==> src/rtl/branch_predictor.sv <==
// Bimodal branch direction predictor: PHT of 2-bit saturating counters indexed by PC.
// Optional performance counters are enabled with BRANCH_PRED_STATS_EN.
module branch_predictor #(
    parameter int unsigned IDX_W   = 4,
    parameter logic [1:0]  CNT_RST = 2'b01
) (
    input  logic        clk_in,
    input  logic        rst_n_in,
    input  logic        fetch_valid_in,
    input  logic [31:0] fetch_pc_in,
    output logic        pred_valid_out,
    output logic        pred_taken_out,
    input  logic        resolve_valid_in,
    input  logic        resolve_cond_in,
    input  logic [31:0] resolve_pc_in,
    input  logic        resolve_taken_in,
    input  logic        resolve_pred_in,
`ifdef BRANCH_PRED_STATS_EN
    input  logic        stat_clr_in,
    output logic [31:0] stat_branches_out,
    output logic [31:0] stat_mispred_out,
`endif
    output logic        mispredict_out
);

    localparam int unsigned Entries = 2 ** IDX_W;

    logic [1:0]       pht_q [Entries];
    logic [IDX_W-1:0] fetch_idx;
    logic [IDX_W-1:0] resolve_idx;
    logic             upd_en;
    logic [1:0]       cnt_cur;
    logic [1:0]       cnt_nxt;
    logic             pred_valid_d, pred_valid_q;
    logic             pred_taken_d, pred_taken_q;
    logic             mispredict_d, mispredict_q;

    assign fetch_idx   = fetch_pc_in[IDX_W+1:2];
    assign resolve_idx = resolve_pc_in[IDX_W+1:2];
    assign upd_en      = resolve_valid_in & resolve_cond_in;
    assign cnt_cur     = pht_q[resolve_idx];

    always_comb begin
        cnt_nxt = cnt_cur;
        if (resolve_taken_in) begin
            if (cnt_cur != 2'b11) cnt_nxt = cnt_cur + 2'b01;
        end else begin
            if (cnt_cur != 2'b00) cnt_nxt = cnt_cur - 2'b01;
        end
    end

    // Read uses the registered table, so a same-cycle update is not bypassed.
    always_comb begin
        pred_valid_d = fetch_valid_in;
        pred_taken_d = fetch_valid_in ? pht_q[fetch_idx][1] : pred_taken_q;
        mispredict_d = resolve_valid_in & (resolve_taken_in != resolve_pred_in);
    end

    always_ff @(posedge clk_in or negedge rst_n_in) begin
        if (!rst_n_in) begin
            for (int i = 0; i < Entries; i++) begin
                pht_q[i] <= CNT_RST;
            end
        end else if (upd_en) begin
            pht_q[resolve_idx] <= cnt_nxt;
        end
    end

    always_ff @(posedge clk_in or negedge rst_n_in) begin
        if (!rst_n_in) begin
            pred_valid_q <= 1'b0;
            pred_taken_q <= 1'b0;
            mispredict_q <= 1'b0;
        end else begin
            pred_valid_q <= pred_valid_d;
            pred_taken_q <= pred_taken_d;
            mispredict_q <= mispredict_d;
        end
    end

    assign pred_valid_out = pred_valid_q;
    assign pred_taken_out = pred_taken_q;
    assign mispredict_out = mispredict_q;

`ifdef BRANCH_PRED_STATS_EN
    logic [31:0] branches_d, branches_q;
    logic [31:0] mispred_d, mispred_q;

    always_comb begin
        branches_d = branches_q;
        mispred_d  = mispred_q;
        if (stat_clr_in) begin
            branches_d = '0;
            mispred_d  = '0;
        end else begin
            if (upd_en) branches_d = branches_q + 32'd1;
            if (upd_en && mispredict_d) mispred_d = mispred_q + 32'd1;
        end
    end

    always_ff @(posedge clk_in or negedge rst_n_in) begin
        if (!rst_n_in) begin
            branches_q <= '0;
            mispred_q  <= '0;
        end else begin
            branches_q <= branches_d;
            mispred_q  <= mispred_d;
        end
    end

    assign stat_branches_out = branches_q;
    assign stat_mispred_out  = mispred_q;
`endif

    // PC bits outside the index field do not participate.
    logic unused_pc;
    assign unused_pc = ^{fetch_pc_in[31:IDX_W+2], fetch_pc_in[1:0],
                         resolve_pc_in[31:IDX_W+2], resolve_pc_in[1:0]};

endmodule

==> config.mk <==
export PLATFORM = ihp-sg13g2
export DESIGN_NAME = branch_predictor
export DESIGN_NICKNAME = d
export VERILOG_FILES = /design/src/rtl/branch_predictor.sv
export SDC_FILE = /design/constraint.sdc
export NUM_CORES = 1
export LEC_CHECK = 0
export ABC_AREA = 1
export BUFFER_PORTS_ARGS = -buffer_cell sg13g2_buf_2
export CAP_MARGIN = 5
export CORE_UTILIZATION = 30
export DETAILED_ROUTE_END_ITERATION = 7
export GPL_ROUTABILITY_DRIVEN = 0
export RECOVER_POWER = 50
export SLEW_MARGIN = 20
export SYNTH_ARGS = -nofsm -noshare
export SYNTH_HDL_FRONTEND = slang
export SYNTH_SLANG_ARGS = --single-unit
==> constraint.sdc <==
create_clock -name clk_in -period 2.8 [get_ports clk_in]
set_input_delay 0.28 -clock clk_in [delete_from_list [all_inputs] [get_ports clk_in]]
set_output_delay 0.28 -clock clk_in [all_outputs]
set_load 0.02 [all_outputs]
==> ihp-sg13g2_excerpts/config.mk <==
# From ihp-sg13g2/config.mk (excerpt)
# The design's config.mk overrides what is set with ?=.
export DONT_USE_CELLS += \
sg13g2_lgcp_1 \
sg13g2_sighold \
sg13g2_slgcp_1 \
sg13g2_dfrbp_2
export CORE_MARGIN ?= 17.5
export PLACE_DENSITY ?= 0.65
export MIN_ROUTING_LAYER    ?= Metal2
export MAX_ROUTING_LAYER    ?= Metal5
==> ihp-sg13g2_excerpts/tech.lef <==
# From ihp-sg13g2/lef/sg13g2_tech.lef (excerpt)
LAYER Metal2
  TYPE ROUTING ;
  DIRECTION VERTICAL ;
  PITCH 0.48 ;
  WIDTH 0.20 ;
END Metal2
LAYER Metal3
  TYPE ROUTING ;
  DIRECTION HORIZONTAL ;
  PITCH 0.42 ;
  WIDTH 0.20 ;
END Metal3
LAYER Metal4
  TYPE ROUTING ;
  DIRECTION VERTICAL ;
  PITCH 0.48 ;
  WIDTH 0.20 ;
END Metal4
LAYER Metal5
  TYPE ROUTING ;
  DIRECTION HORIZONTAL ;
  PITCH 0.42 ;
  WIDTH 0.20 ;
END Metal5
# From ihp-sg13g2/lef/sg13g2_stdcell.lef (excerpt)
SITE CoreSite
  CLASS CORE ;
  SIZE 0.48 BY 3.78 ;
END CoreSite
==> ihp-sg13g2_excerpts/setRC.tcl <==
# From ihp-sg13g2/setRC.tcl (excerpt)
# kohm/um and pF/um, for estimates until the routed wires are extracted.
set_layer_rc -layer Metal2 -resistance 2.53519E-03 -capacitance 1.69121E-04
set_layer_rc -layer Metal3 -resistance 1.54329E-03 -capacitance 1.82832E-04
set_layer_rc -layer Metal4 -resistance 6.31424E-04 -capacitance 1.66454E-04
set_layer_rc -layer Metal5 -resistance 6.84051E-04 -capacitance 8.57431E-05
set_wire_rc -signal -resistance 2.07259E-03 -capacitance 1.73072E-04
set_wire_rc -clock -resistance 2.48603E-03 -capacitance 1.44812E-04
==> ihp-sg13g2_excerpts/cells.lib <==
/* Parts of the Liberty data used for synthesis and timing (excerpt, values as in the source).
   Cells: for some kinds of gate, the type with the most instances after synthesis (run 1). Some
   cells of the worst setup path after synthesis (run 1) are included. Some of that path's arcs have
   their delay table, in full. The other tables are samples, cut to their first index points.
   Everything else is left out. */
/* ihp-sg13g2/lib/sg13g2_stdcell_typ_1p20V_25C.lib */
library (sg13g2_stdcell_typ_1p20V_25C) {
  delay_model : table_lookup;
  capacitive_load_unit (1,pf);
  leakage_power_unit : "1pW";
  time_unit : "1ns";
  voltage_unit : "1V";
  nom_temperature : 25;
  nom_voltage : 1.2;
  operating_conditions (sg13g2_stdcell_typ_1p20V_25C) {
    process : 1;
    temperature : 25;
    voltage : 1.2;
  }
  lu_table_template (TIMING_DELAY_7x7ds1) {
    variable_1 : input_net_transition;
    variable_2 : total_output_net_capacitance;
  }
  power_lut_template (passive_POWER_7x1ds1) {
    variable_1 : input_transition_time;
  }
  cell (sg13g2_dfrbpq_1) {
    area : 48.9888;
    cell_leakage_power : 510.516;
    pin (Q) {
      direction : "output";
      function : "IQ";
    }
    pin (CLK) {
      direction : "input";
      capacitance : 0.00276968;
      internal_power () {
        rise_power (passive_POWER_7x1ds1) {
          index_1 ("0.0186, 0.0966, 0.174");
          values ( \
            "0.0110468, 0.0106605, 0.0106869" \
          );
        }
      }
    }
    pin (D) {
      direction : "input";
      capacitance : 0.00141962;
    }
    pin (RESET_B) {
      direction : "input";
      capacitance : 0.00508666;
    }
    ff (IQ,IQN) {
      clear : "RESET_B'";
      clocked_on : "CLK";
      next_state : "D";
    }
  }
  cell (sg13g2_inv_1) {
    area : 5.4432;
    cell_leakage_power : 63.0032;
    pin (Y) {
      direction : "output";
      function : "!(A)";
    }
    pin (A) {
      direction : "input";
      capacitance : 0.00286745;
    }
  }
  cell (sg13g2_nand2_1) {
    area : 7.2576;
    cell_leakage_power : 81.2456;
    pin (Y) {
      direction : "output";
      function : "!(A*B)";
    }
    pin (A) {
      direction : "input";
      capacitance : 0.00288593;
    }
    pin (B) {
      direction : "input";
      capacitance : 0.00297812;
    }
  }
  cell (sg13g2_nand2_2) {
    area : 10.8864;
    pin (Y) {
      direction : "output";
      function : "!(A*B)";
      timing () {
        related_pin : "A";
        timing_sense : negative_unate;
        timing_type : combinational;
        cell_fall (TIMING_DELAY_7x7ds1) {
          index_1 ("0.0186, 0.0966, 0.174, 0.3294, 0.6408, 1.263, 2.5074");
          index_2 ("0.001, 0.0468, 0.078, 0.1296, 0.216, 0.36, 0.6");
          values ( \
            "0.027759, 0.128487, 0.194985, 0.3049, 0.488909, 0.795165, 1.30555", \
            "0.0486642, 0.169885, 0.237191, 0.347275, 0.531201, 0.837848, 1.34838", \
            "0.0604594, 0.205843, 0.277278, 0.388975, 0.572965, 0.879277, 1.39052", \
            "0.0763355, 0.262417, 0.345925, 0.467489, 0.655471, 0.962134, 1.4726", \
            "0.099341, 0.346731, 0.452737, 0.598365, 0.809961, 1.12933, 1.64114", \
            "0.131764, 0.467953, 0.607116, 0.796369, 1.05556, 1.42464, 1.97195", \
            "0.178595, 0.631576, 0.82412, 1.07624, 1.41814, 1.88283, 2.53313" \
          );
        }
      }
    }
    pin (A) {
      direction : "input";
      capacitance : 0.00559162;
    }
    pin (B) {
      direction : "input";
      capacitance : 0.00571313;
    }
  }
  cell (sg13g2_nor2_1) {
    area : 7.2576;
    cell_leakage_power : 82.9235;
    pin (Y) {
      direction : "output";
      function : "!(A+B)";
      timing () {
        related_pin : "A";
        timing_sense : negative_unate;
        timing_type : combinational;
        cell_fall (TIMING_DELAY_7x7ds1) {
          index_1 ("0.0186, 0.0966, 0.174, 0.3294, 0.6408, 1.263, 2.5074");
          index_2 ("0.001, 0.0234, 0.039, 0.0648, 0.108, 0.18, 0.3");
          values ( \
            "0.025147, 0.0766595, 0.111257, 0.168277, 0.263659, 0.422567, 0.687349", \
            "0.0514367, 0.123247, 0.160424, 0.218452, 0.313842, 0.472716, 0.7375", \
            "0.0665129, 0.158645, 0.202051, 0.265063, 0.362905, 0.521918, 0.786488", \
            "0.0866908, 0.21205, 0.267323, 0.343777, 0.45335, 0.618683, 0.883989", \
            "0.113926, 0.290583, 0.365769, 0.466, 0.602317, 0.793894, 1.07699", \
            "0.148626, 0.400171, 0.507214, 0.64446, 0.829718, 1.07396, 1.41199", \
            "0.191444, 0.541828, 0.697173, 0.897456, 1.15292, 1.49153, 1.93182" \
          );
        }
      }
    }
    pin (A) {
      direction : "input";
      capacitance : 0.00304068;
    }
    pin (B) {
      direction : "input";
      capacitance : 0.00291906;
    }
  }
}
Word-level counts from Yosys, hierarchy flattened --
Cells that the tools add are included.
Cells by class: bitwise operators 4, order comparisons 3, equality and inequality tests 2, reduce and logical (&&, ||, !) cells 2, multiplexer cells 12, add/sub/neg operators 2
Operator list (number):
- bitwise mux 32 bit | 1
- binary-select mux 2 bit (select 4 bit) | 2
- 2-to-1 mux 2 bit | 8
- >= comparator 5 bit (second input constant) | 2
- NOT 4 -> 5 bit | 2
- demux 2 bit (select 4 bit) | 1
- less-than comparator 5 x 1 -> 1 bit (second input constant) | 1
- adder 2 x 1 -> 2 bit (second input constant) | 1
- bitwise AND 1 bit | 2
- inequality test 2 bit (second input constant) | 1
- nonzero test 2 bit | 1
- subtractor 2 x 1 -> 2 bit (second input constant) | 1
- logical AND 1 bit | 1
- inequality test 1 bit | 1
Word-level totals: output and inout bits 3, bits in registers 35, bits of input ports 71, word-level logic and storage cells 44

Depth between registers and ports, before layout --
Gate-level depths: netlist (run 1).
word-level depth 8, gate-level depth with buffers 14

Least setup slack after synthesis (run 1) --
No wires, ideal clock.
kind input port to flip-flop, start input resolve_pc_in[3], end register pht_q[4] (netlist name), path buffers 3, slack 1560 ps, arrival 1120 ps, cell stages on the path 13, cells stage by stage buf_8 -> nor2_2 -> nand2_1 -> nand2_1 -> nor2_1 -> nor2b_1 -> nor2_2 -> nand3_1 -> buf_4 -> nand2_2 -> buf_4 -> nand3_1 -> nand2_1
On the way: longest elaborated chain between the ends 8, elaborated cells between the ends (all ways) 17, those cells by class add/sub: 2; order compare: 2; eq/ne: 1; mux: 9; bitwise: 1; reduce/logical: 2
RTL lines:
- from (decl) | RTL line 15 | input logic [31:0] resolve_pc_in,
- NOT 4 -> 5 bit (not written as such) (*) | RTL line 41, 65
- binary-select mux 2 bit (select 4 bit) | RTL line 41 | assign cnt_cur = pht_q[resolve_idx];
- 2-to-1 mux 2 bit (not written as such) (2 in series) | RTL line 41
- subtractor 2 x 1 -> 2 bit, or another cell as far along | RTL line 48 | if (cnt_cur != 2'b00) cnt_nxt = cnt_cur - 2'b01;
- 2-to-1 mux 2 bit, on equally long branches | RTL line 48, 46
- 2-to-1 mux 2 bit | RTL line 45 | if (resolve_taken_in) begin
- bitwise mux 32 bit (*) | RTL line 65 | pht_q[resolve_idx] <= cnt_nxt;
- to (signal, indexed assignment) | RTL line 65
- to (decl) | RTL line 28 | logic [1:0] pht_q [Entries];
Every way passes the cells marked *; elsewhere a longest branch is shown, timed or not. The select of a mux whose other input is x is not followed. A chain may end at the register's enable or synchronous reset.

Final worst setup path (run 1) --
start input resolve_pc_in[2], end register pht_q[18] (netlist name)
The elaborated chain is that of the path after synthesis.

The excerpt's cells in the synthesized netlist (run 1) --
Instances and area:
- nand2_1 | number 94, area 682.2 um2
- inv_1 | number 48, area 261.3 um2
- dfrbpq_1 | number 35, area 1714.6 um2
- nor2_1 | number 33, area 239.5 um2
- nand2_2 | number 3, area 32.7 um2
- other types (15) | number 95, area 947.0 um2
- total | number 308, area 3877.2 um2

Slew, load and delay along the worst setup path after synthesis (run 1) --
No wires, ideal clock.
Start of the path: kind input port to flip-flop, input arrival 0.2800 ns
Arc by arc:
- buf_8 | arc A->X, edge in and out fall->fall, input slew 0.0000 ns, fanout 10, output load 0.0346 pF, cell delay 0.0660 ns
- nor2_2 | arc A->Y, edge in and out fall->rise, input slew 0.0279 ns, fanout 8, output load 0.0239 pF, cell delay 0.1112 ns
- nand2_1 | arc A->Y, edge in and out rise->fall, input slew 0.1157 ns, fanout 1, output load 0.0028 pF, cell delay 0.0658 ns
- nand2_1 | arc A->Y, edge in and out fall->rise, input slew 0.0467 ns, fanout 1, output load 0.0030 pF, cell delay 0.0368 ns
- nor2_1 | arc A->Y, edge in and out rise->fall, input slew 0.0322 ns, fanout 1, output load 0.0028 pF, cell delay 0.0343 ns
- nor2b_1 | arc A->Y, edge in and out fall->rise, input slew 0.0226 ns, fanout 1, output load 0.0058 pF, cell delay 0.0648 ns
- nor2_2 | arc A->Y, edge in and out rise->fall, input slew 0.0666 ns, fanout 2, output load 0.0058 pF, cell delay 0.0470 ns
- nand3_1 | arc B->Y, edge in and out fall->rise, input slew 0.0294 ns, fanout 1, output load 0.0039 pF, cell delay 0.0417 ns
- buf_4 | arc A->X, edge in and out rise->rise, input slew 0.0377 ns, fanout 8, output load 0.0270 pF, cell delay 0.1024 ns
- nand2_2 | arc A->Y, edge in and out rise->fall, input slew 0.0445 ns, fanout 7, output load 0.0206 pF, cell delay 0.0807 ns
- buf_4 | arc A->X, edge in and out fall->fall, input slew 0.0807 ns, fanout 10, output load 0.0284 pF, cell delay 0.1115 ns
- nand3_1 | arc A->Y, edge in and out fall->rise, input slew 0.0381 ns, fanout 1, output load 0.0029 pF, cell delay 0.0374 ns
- nand2_1 | arc A->Y, edge in and out rise->fall, input slew 0.0454 ns, fanout 1, output load 0.0014 pF, cell delay 0.0399 ns
End of the path: arrival 1.1196 ns, required time 2.6799 ns, slack 1.5603 ns

==> metrics.md, run 1 <==
| Metric | Value |
|---|---|
| Status | complete, no violations |
| Worst Setup End Kind | register |
| Post-Syn Nets | 379 |
| Worst-case clock buffer depth | 2 |
| Global-route wire length before repair | roughly 12000 um |
| Least-Margin Pin Slew | approximately 0.23 ns |
| Initial detailed-routing violation count | 112 |
| Max Cap Viol | 0 |
| Total leakage power | 0.520 uW |
| Gr usage total | under 10% |
| Antenna Nets Post-Route | 0 |
| Relative slew slack | between 90% and 100% |
| Synth top area share | 44.2% |
| Hold_buf cts | 0 |
| Synth Warn # | 1 |
| Synth Flop Type | dfrbpq_1 |
| Mapped Cells | 308 |
| Nets | ~410 |
| Die footprint | 0.0221 mm^2 |
| Sequential share of the synthesized area | 44.2% |
| Post_cts resized | 0 |
| Die Ht | 149 um |
| Max-fanout violation count | 0 |
| Layout Utilization | 33.5% |
| GR Util Metal3 | between 8 and 9% |
| Synth area leader | dfrbpq_1 |
| GRT overflow | 0 |
| Top post-synthesis cells by area | dfrbpq_1 (44%), nand2_1 (18%), nand3_1 (9.6%), inv_1 (6.7%), nor2_1 (6.2%) |
| HP Class | input port to register |
| Cell with the most instances after synthesis | nand2_1 |
| PD cells | about 300 mW/mm^2 |
| Slowest cell on the critical path | buf_1 |
| Cell family with most CP delay | simple AND/OR/NAND/NOR gates |
| Critical-path maximum fanout | 8 |
| Synth Cell Area | 0.00388 mm^2 |
| Via count | approximately 2000 |
| Net Sw Frac | between 20% and 30% |
| Largest net degree at the start of global routing | 9 |
| Post-CTS setup buffers | 0 |
| CP max stage delay | 0.19 ns |
| Port bufs | 17 |
| Flops & latches, synth | 35 |
| Max IR drop VDD | 0.00284 V |
| Top Usage Layer GRT | Metal2 |
| Crit path launch type | input port |
| N_taps | 0 |
| Worst path arrival time | 1.61 ns |
| Final wirelength | 7320 um |
| Most frequent cells after synthesis | nand2_1 (94), inv_1 (48), nand3_1 (41), dfrbpq_1 (35), nor2_1 (33) |
| Crit path cell chain | buf_2, buf_1, nor2_2, nand2_1, nand2_1, nor2_1, nor2_2, nor2_2, nand3_1, nand2_2, buf_1, nand3_1, nand2_1 |
| Number of global-route vias before repair | between 1500 and 2000 |
| Synth Area per Inst | 12.6 um^2 |
| Clk slew on worst S/H paths | 0.04 ns |
| Sequential cell area | 0.00171 mm^2 |
| Yosys cell types | 20 |
| Remaining DRCs | 0 |
| Switching Power | about 270 uW |
| Clock Root Buffer | buf_4 |
| Via-to-Cell Ratio | 5.64 |
| Detailed Routing Iterations Pass 1 | 7 |
| Clk Latency, worst-skew pair | about 0.23 ns |
| Post-DP HPWL | 5610 um |
| Initial Util | 31.2% |
| CTS tree | done |
| Total core area | 0.0124 mm^2 |
| Seq pwr share | 66.6% |
| Max Fclk | 668 MHz |
| Hold Fails Final Rpt | 0 |
| Int Power | 984 uW |
| Max Slew Vio Count | 0 |
| Tmin final | 1.50 ns |
| Row Count | 29 |
| Post-Route Setup TNS | 0 ns |
| Clock skew | just over 0.006 ns |
| Area growth from synthesis to layout | 7.35% |
| Initial antenna violation count | 0 |
| Number of CTS-inserted buffers | 9 |
| Comb power frac | 13.5% |
| Die X | between 100 and 150 um |
| Routed WL per cell | around 21 um |
| Area of the multi-input gates | 0.00177 mm^2 |
| Final worst-path cycle share | ~53% |
| Flop-to-flop setup slack | 1.53 ns |
| Ports | 74 |
| WP data required | between 2 and 3 ns |
| CP Class | input port to register |
| GR Util Metal2 | 11.0% |
| CP bufs+invs | 3 |
| H-tree levels | 3 |
| Clock share of power | 19.9% |
| Final setup vio count | 0 |
| Clock Sinks | 35 |
| Number of diodes | 0 |
| Metal4 Usage GRT | less than 1% |
| Share of layout cells above drive strength 1 | 8.96% |
| Fill cell count | 859 |
| RSZ-0062 raised after global routing | no |
metal layers:
layer   share of wire [%]  routed length (um)
Metal2                 48                3540
Metal4                3.0                 219
Metal5                  0                   0
Metal3                 49                3560
state kept, by name (all words and copies together), names as in the netlist:
name / count
pred_taken_out: 1
mispredict_out: 1
pred_valid_out: 1
pht_q: 32
layout make-up:
type / count / share of cell area [%]
Timing Repair Buffer: 32 / 6.06
Clock inverter: 5 / 0.654
Sequential cell: 35 / 41.2
Inverter: 49 / 6.54
Clock buffer: 9 / 3.14
Multi-Input combinational cell: 216 / 42.4
worst paths after layout:
check,startpoint,to,cells past startpoint
max in group asynchronous,rst_n_in,pht_q[6],3
min in group asynchronous,rst_n_in,pht_q[26],1
setup reg to reg,pht_q[3],pht_q[18],10
hold reg to reg,pht_q[10],pht_q[10],2
setup / recovery,resolve_pc_in[2],pht_q[18],13
hold / removal,fetch_valid_in,pred_valid_out,1
kinds of logic after synthesis:
family / count (synthesis) / synth area share (%)
buf+inv: 57 / 10.2
flops: 35 / 44.2
simple gates: 185 / 37.9
compound gates: 31 / 7.62
power groups by stage:
stage,logic (uW),registers [uW],clock network [uW]
3_5_place_dp,168,844,0
2_1_floorplan,126,831,0
5_1_grt,194,843,280
3_3_place_gp,166,843,0
6_report,169,834,249
4_1_cts,170,835,257
layout by cell type, fill, tap and decap left out, types with 2 or more instances in the layout:
cell,count
nand2_1,94
inv_1,53
nand3_1,41
dfrbpq_1,35
nor2_1,33
buf_1,21
a21oi_1,14
o21ai_1,11
buf_2,11
buf_4,9
nor2_2,7
a22oi_1,4
nand2b_1,3
nand2_2,3
nor2b_1,2
a21o_1,2
through the flow:
stage / total power (uW) / std cells / worst slack [ns] / hold slack, ns / instance area (um^2)
final: 1250 / 346 / 1.30 / 0.155 / 4160
after global routing: 1320 / 346 / 1.18 / 0.134 / 4160
after CTS: 1260 / 346 / 1.34 / 0.136 / 4170
after detailed placement: 1010 / 332 / 1.11 / 0.285 / 4020
after global placement: 1010 / 332 / 1.13 / 0.284 / 4020
after floorplan: 956 / 308 / 1.56 / 0.269 / 3880
(Power assumes the default switching activity.)
==> run 2: changes to the inputs <==
clock period = 1.5 ns   (was 2.8 ns; I/O delays follow)
==> run 2 against run 1 <==
  * Combinational power rose by 94%
  * Largest cell class unchanged
  * Largest power group unchanged
  * Core utilization rose by 0.63 points
  * Wire length rose by 0.64%
  * First-iteration DRC count fell by 5.4%
  * Cell area rose by 1.9%
  * Critical endpoint is now pht_q[4]
  * Highest routed layer is now Metal5
  * Register-to-register slack got worse by 1.2 ns
  * Via count rose by 1.6%
  * Setup slack got worse by 1.0 ns
  * Clock skew rose by 0.0015 ns
==> metrics.md, run 2 (synthesized netlist as in run 1, its figures left out) <==
| Metric | Value |
|---|---|
| Die footprint | 0.0221 mm^2 (unchanged) |
| Hold Fails Final Rpt | 0 (unchanged) |
| Port bufs | 17 (unchanged) |
| Relative slew slack | 90.5% (was 90.8%) |
| Total leakage power | 0.519 uW (was 0.520 uW) |
| Dpl cells | 336 (was 332) |
| Clock Sinks | 35 (unchanged) |
| Row Count | 29 (unchanged) |
| Critical-path maximum fanout | 7 (was 8) |
| Area of the multi-input gates | 0.00177 mm^2 (unchanged) |
| Max Slew Vio Count | 0 (unchanged) |
| Number of diodes | 0 (unchanged) |
| CP bufs+invs | 1 (was 3) |
| Pwr Total | 2340 uW (was 1250 uW) |
| Metal3 routed WL | 3480 um (was 3560 um) |
| Final wirelength | 7370 um (was 7320 um) |
| Commonest non-fill, non-tap cell in the layout | nand2_1 (unchanged) |
| RSZ-0062 raised after global routing | no (unchanged) |
| Initial detailed-routing violation count | 106 (was 112) |
| Area post-placement | 0.00407 mm^2 (was 0.00402 mm^2) |
| Gr usage total | 4.84% (was 4.89%) |
| Worst Setup End Kind | register (unchanged) |
| Detailed Routing Iterations Pass 1 | 4 (was 7) |
| N_taps | 0 (unchanged) |
| Final worst-path cycle share | ~80% |
| CP max stage delay | 0.21 ns (was 0.19 ns) |
| GRT overflow | 0 (unchanged) |
| Initial Util | 31.2% (unchanged) |
| Commonest non-fill, non-tap cells in the layout | nand2_1 (94), inv_1 (53), nand3_1 (41) (unchanged) |
| Crit path launch type | register (was input port) |
| Die X | 149 um (unchanged) |
| Largest net degree at the start of global routing | 9 (unchanged) |
| Clock skew | 0.00761 ns (was 0.00614 ns) |
| Routed WL per cell | 21.0 um (was 21.2 um) |
| Biggest register | pht_q (unchanged) |
| Slowest cell on the critical path | dfrbpq_1 (was buf_1) |
| Clk slew on worst S/H paths | 0.04 ns (about the same) |
| Die Ht | 149 um (unchanged) |
| Antenna Nets Post-Route | 0 (unchanged) |
| Metal2 Routed Length | 3530 um (was 3540 um) |
| Via-to-Cell Ratio | 5.65 (was 5.64) |
| Worst path arrival time | 1.31 ns (was 1.61 ns) |
| CTS tree | done (unchanged) |
| Post-CTS setup buffers | 0 (unchanged) |
| Max Cap Viol | 0 (unchanged) |
| Final setup vio count | 0 (unchanged) |
| Remaining DRCs | 0 (unchanged) |
| HP Class | input port to register (unchanged) |
| Metal4 routed WL | 352 um (was 219 um) |
| Sequential cell area | 0.00171 mm^2 (unchanged) |
| Worst-case clock buffer depth | 2 (unchanged) |
| Tmin final | 1.20 ns |
| Via count | 1983 (was 1952) |
| Number of CTS-inserted buffers | 9 (unchanged) |
| Clock Root Buffer | buf_4 (unchanged) |
| Total core area | 0.0124 mm^2 (unchanged) |
| Finished Layout Cells | 351 (was 346) |
| Nets | 419 (was 414) |
| Clk Latency, worst-skew pair | 0.23 ns (about the same) |
| Post_cts resized | 0 (unchanged) |
| Number of global-route vias before repair | 2011 (was 1995) |
| Fin area | 0.00424 mm^2 (was 0.00416 mm^2) |
| CP Class | register to register (was input port to register) |
| Ports | 74 (unchanged) |
| Post-Route Setup TNS | 0 ns (unchanged) |
| Most used cell, CP | nand3_1 |
| Max Fclk | 835 MHz |
| Max IR drop VDD | 0.00519 V (was 0.00284 V) |
| Area growth from synthesis to layout | 9.36% (was 7.35%) |
| Max-fanout violation count | 0 (unchanged) |
| Fill cell count | 853 (was 859) |
| Number of flip-flops in the largest register | 32 (unchanged) |
| Crit path cell chain | nand3_1, nand2_1, nor2_1, nor2_2, nor2_2, nand3_1, nand2_2, buf_1, nand3_1, nand2_1 (was buf_2, buf_1, nor2_2, nand2_1, nand2_1, nor2_1, nor2_2, nor2_2, nand3_1, nand2_2, buf_1, nand3_1, nand2_1) |
| H-tree levels | 3 (unchanged) |
| WP data required | 1.61 ns (was 2.92 ns) |
| PD cells | 552 mW/mm^2 (was 301 mW/mm^2) |
| Share of layout cells above drive strength 1 | 10.8% (was 8.96%) |
| Status | complete, no violations (unchanged) |
| Cell family with most CP delay | simple AND/OR/NAND/NOR gates (unchanged) |
| Global-route wire length before repair | 11800 um (about the same) |
| Least-Margin Pin Slew | 0.237 ns (was 0.230 ns) |
| Initial antenna violation count | 0 (unchanged) |
| Post-DP HPWL | 5770 um (was 5610 um) |
run 2: final cells by class:
class	instances	area share (%)
multi-input cells	216	41.6
flip-flops and latches	35	40.4
repair buffers	37	7.79
inverters	49	6.42
clock buffers	9	3.08
clock inverters	5	0.642
run 2: power by group:
group	switching, uW	internal, uW
clock network	226	229
registers	71.0	1490
logic	195	134
total	491	1850
run 2: per-stage QoR:
step / hold WS, ns / util [%] / setup WS (ns)
after global routing: 0.0681 / 34.1 / 0.171
after CTS: 0.00878 / 34.1 / 0.302
final: 0.0771 / 34.1 / 0.303
after global placement: 0.255 / 32.8 / 0.110
after detailed placement: 0.256 / 32.8 / 0.0796
after floorplan: 0.182 / - / 0.390
run 2: final timing paths:
path | startpoint | endpoint | slack, ns | cells after the start
min in group asynchronous | rst_n_in | pht_q[16] | 0.21 | 1
hold / removal | resolve_valid_in | mispredict_out | 0.08 | 3
setup / recovery | pht_q[1] | pht_q[4] | 0.30 | 10
max in group asynchronous | rst_n_in | pred_taken_out | 0.84 | 3
hold reg to reg | pht_q[20] | pht_q[20] | 0.30 | 2
setup reg to reg | pht_q[1] | pht_q[4] | 0.30 | 10
run 2: routing by layer:
layer   part of all wire [%]  global-route usage, %  vias to the layer above
Metal4                   4.8                      0                        2
Metal2                    48                   11.2                      863
Metal3                    47                   8.44                       48
Metal5                 0.027                      0                        -
Metal1                     -                      -                     1070
run 2: worst register-to-register path, stage delays in order, from the launching register on:
cell      delay (ns)
dfrbpq_1        0.21
nand3_1         0.06
nand2_1         0.06
nor2_1          0.11
nor2_2          0.05
nor2_2          0.06
nand3_1         0.15
nand2_2         0.07
buf_1           0.17
nand3_1         0.11
nand2_1         0.05
run 2: what timing repair did:
item | CTS | global route
hold buffers | 0 | 1
endpoints found under the hold margin | 0 | 1
setup endpoints to repair | 0 | 0
==> run 3: changes to the inputs <==
clock period = 1.2 ns   (was 1.5 ns; I/O delays follow)
==> run 3 against run 2 <==
  * Global-route usage up 0.39 points
  * Die area unchanged
  * Cell area up 7.2%
  * Clock skew down 0.0014 ns
  * Non-clock buffer count up 25
  * Core utilization up 2.5 points
  * Critical path type is now input port to register
  * Highest routed layer is now Metal4
==> metrics.md, run 3 (synthesized netlist as in run 1, its figures left out) <==
| Metric | Value |
|---|---|
| N_taps | 0 (unchanged) |
| Max Slew Vio Count | 0 (unchanged) |
| Max Cap Viol | 0 (unchanged) |
| Die X | 149 um (unchanged) |
| Critical-path maximum fanout | 8 (was 7) |
| Dpl cells | 360 (was 336) |
| HP Class | input port to register (unchanged) |
| Antenna Nets Post-Route | 0 (unchanged) |
| Slowest cell on the critical path | nor2_2 (was dfrbpq_1) |
| Row Count | 29 (unchanged) |
| Post-route setup slack | 0.0884 ns (was 0.303 ns) |
| Commonest non-fill, non-tap cell in the layout | nand2_1 (unchanged) |
| Detailed Routing Iterations Pass 1 | 4 (unchanged) |
| Worst path arrival time | 1.22 ns (was 1.31 ns) |
| Via-to-Cell Ratio | 5.61 (was 5.65) |
| Initial antenna violation count | 0 (unchanged) |
| Largest net degree at the start of global routing | 9 (unchanged) |
| Number of flip-flops in the largest register | 32 (unchanged) |
| Worst hold slack | 0.0480 ns (was 0.0771 ns) |
| Final worst-path cycle share | 92.6% |
| Dpl ws | -0.145 ns (was 0.0796 ns) |
| Die footprint | 0.0221 mm^2 (unchanged) |
| Tmin final | 1.11 ns |
| Total leakage power | 0.502 uW (was 0.519 uW) |
| Final wirelength | 7960 um (was 7370 um) |
| Clock skew | 0.00622 ns (was 0.00761 ns) |
| Clk Latency, worst-skew pair | 0.23 ns (about the same) |
| Initial detailed-routing violation count | 114 (was 106) |
| Area growth from synthesis to layout | 17.2% (was 9.36%) |
| Clk slew on worst S/H paths | 0.04 ns (about the same) |
| CTS tree | done (unchanged) |
| Flop-to-flop setup slack | 0.09 ns (was 0.30 ns) |
| Die Ht | 149 um (unchanged) |
| Share of layout cells above drive strength 1 | 14.9% (was 10.8%) |
| Remaining DRCs | 0 (unchanged) |
| Status | complete, no violations (unchanged) |
| Worst Setup End Kind | register (unchanged) |
| Crit path cell chain | buf_2, nor2_2, nand2_1, nand2_1, nor2_2, nor2b_1, nor2_2, nand3_1, buf_2, buf_4, nand3_1, nand2_1 (was nand3_1, nand2_1, nor2_1, nor2_2, nor2_2, nand3_1, nand2_2, buf_1, nand3_1, nand2_1) |
| Post-Route Setup TNS | 0 ns (unchanged) |
| Clock Root Buffer | buf_4 (unchanged) |
| Commonest non-fill, non-tap cells in the layout | nand2_1 (94), inv_1 (53), nand3_1 (41) (unchanged) |
| Worst-case clock buffer depth | 2 (unchanged) |
| Gr usage total | 5.22% (was 4.84%) |
| Post-DP HPWL | 6350 um (was 5770 um) |
| PD cells | 665 mW/mm^2 (was 552 mW/mm^2) |
| Initial Util | 31.2% (unchanged) |
| Least-Margin Pin Slew | 0.269 ns (was 0.237 ns) |
| Number of global-route vias before repair | 2154 (was 2011) |
| Total core area | 0.0124 mm^2 (unchanged) |
| Number of CTS-inserted buffers | 9 (unchanged) |
| Via count | 2110 (was 1983) |
| Ports | 74 (unchanged) |
| Finished Layout Cells | 376 (was 351) |
| Max IR drop VDD | 0.00585 V (was 0.00519 V) |
| Clock Sinks | 35 (unchanged) |
| Hold Fails Final Rpt | 0 (unchanged) |
| Pwr Total | 3020 uW (was 2340 uW) |
| Biggest register | pht_q (unchanged) |
| WP data required | 1.31 ns (was 1.61 ns) |
| Max Fclk | between 800 and 900 MHz |
| Routed WL per cell | 21.2 um (was 21.0 um) |
| GRT overflow | 0 (unchanged) |
| Crit path launch type | input port (was register) |
| Nets | 444 (was 419) |
| Final setup vio count | 0 (unchanged) |
| Global-route wire length before repair | 12700 um (was 11800 um) |
| Number of diodes | 0 (unchanged) |
| H-tree levels | 3 (unchanged) |
| Max-fanout violation count | 0 (unchanged) |
| RSZ-0062 raised after global routing | no (unchanged) |
| Relative slew slack | 89.3% (was 90.5%) |
| CP max stage delay | 0.18 ns (was 0.21 ns) |
| Port bufs | 17 (unchanged) |
| Fill cell count | 854 (was 853) |
| CP Class | input port to register (was register to register) |
## run 3: cell types whose count changed in the layout (fill, tap and decap cells not counted), sizes merged
cell	delta
buf	+25
## run 3: final timing paths
kind,to,depth (start not counted),start
max in group asynchronous,pht_q[3],3,rst_n_in
hold / removal,mispredict_out,3,resolve_valid_in
setup reg to reg,pht_q[9],10,pht_q[25]
hold reg to reg,pht_q[10],2,pht_q[10]
setup / recovery,pht_q[9],12,resolve_pc_in[2]
min in group asynchronous,pht_q[30],1,rst_n_in
## run 3: worst max-delay path: cells and delay by family
family,cells,cell delay [ns]
buffers and inverters,3,0.33
AND/OR/NAND/NOR,9,0.76
## run 3: area by class of cell
type / instances / area [um^2] / area share, %
inverters: 49 / 272 / 5.99
clock inverters: 5 / 27.2 / 0.599
clock buffers: 9 / 131 / 2.87
repair buffers: 62 / 617 / 13.6
multi-input cells: 216 / 1780 / 39.1
flip-flops and latches: 35 / 1720 / 37.9
## run 3: where the power goes
group | switching, uW | internal [uW] | total [uW]
Clock | 294 | 287 | 582
Combinational | 283 | 221 | 504
Sequential | 72.7 | 1860 | 1940
## run 3: through the flow
stage | util, % | area (um^2)
final | 36.6 | 4550
after global routing | 36.6 | 4550
after CTS | 36.4 | 4520
after detailed placement | 35.0 | 4350
after global placement | 35.0 | 4350
after floorplan | - | 3880
## run 3: per-layer routing
metal / routed length [um] / track usage, % / vias up
Metal1: - / - / 1124
Metal2: 3990 / 11.8 / 949
Metal3: 3740 / 9.05 / 37
Metal4: 233 / 0.334 / 0
Metal5: 0 / 0 / -
## run 3: what timing repair did
action	4_1_cts	5_1_grt
setup endpoints to repair	0	23
setup buffers	0	1
endpoints found under the hold margin	1	0
hold buffers	1	0
gates resized for setup	0	9
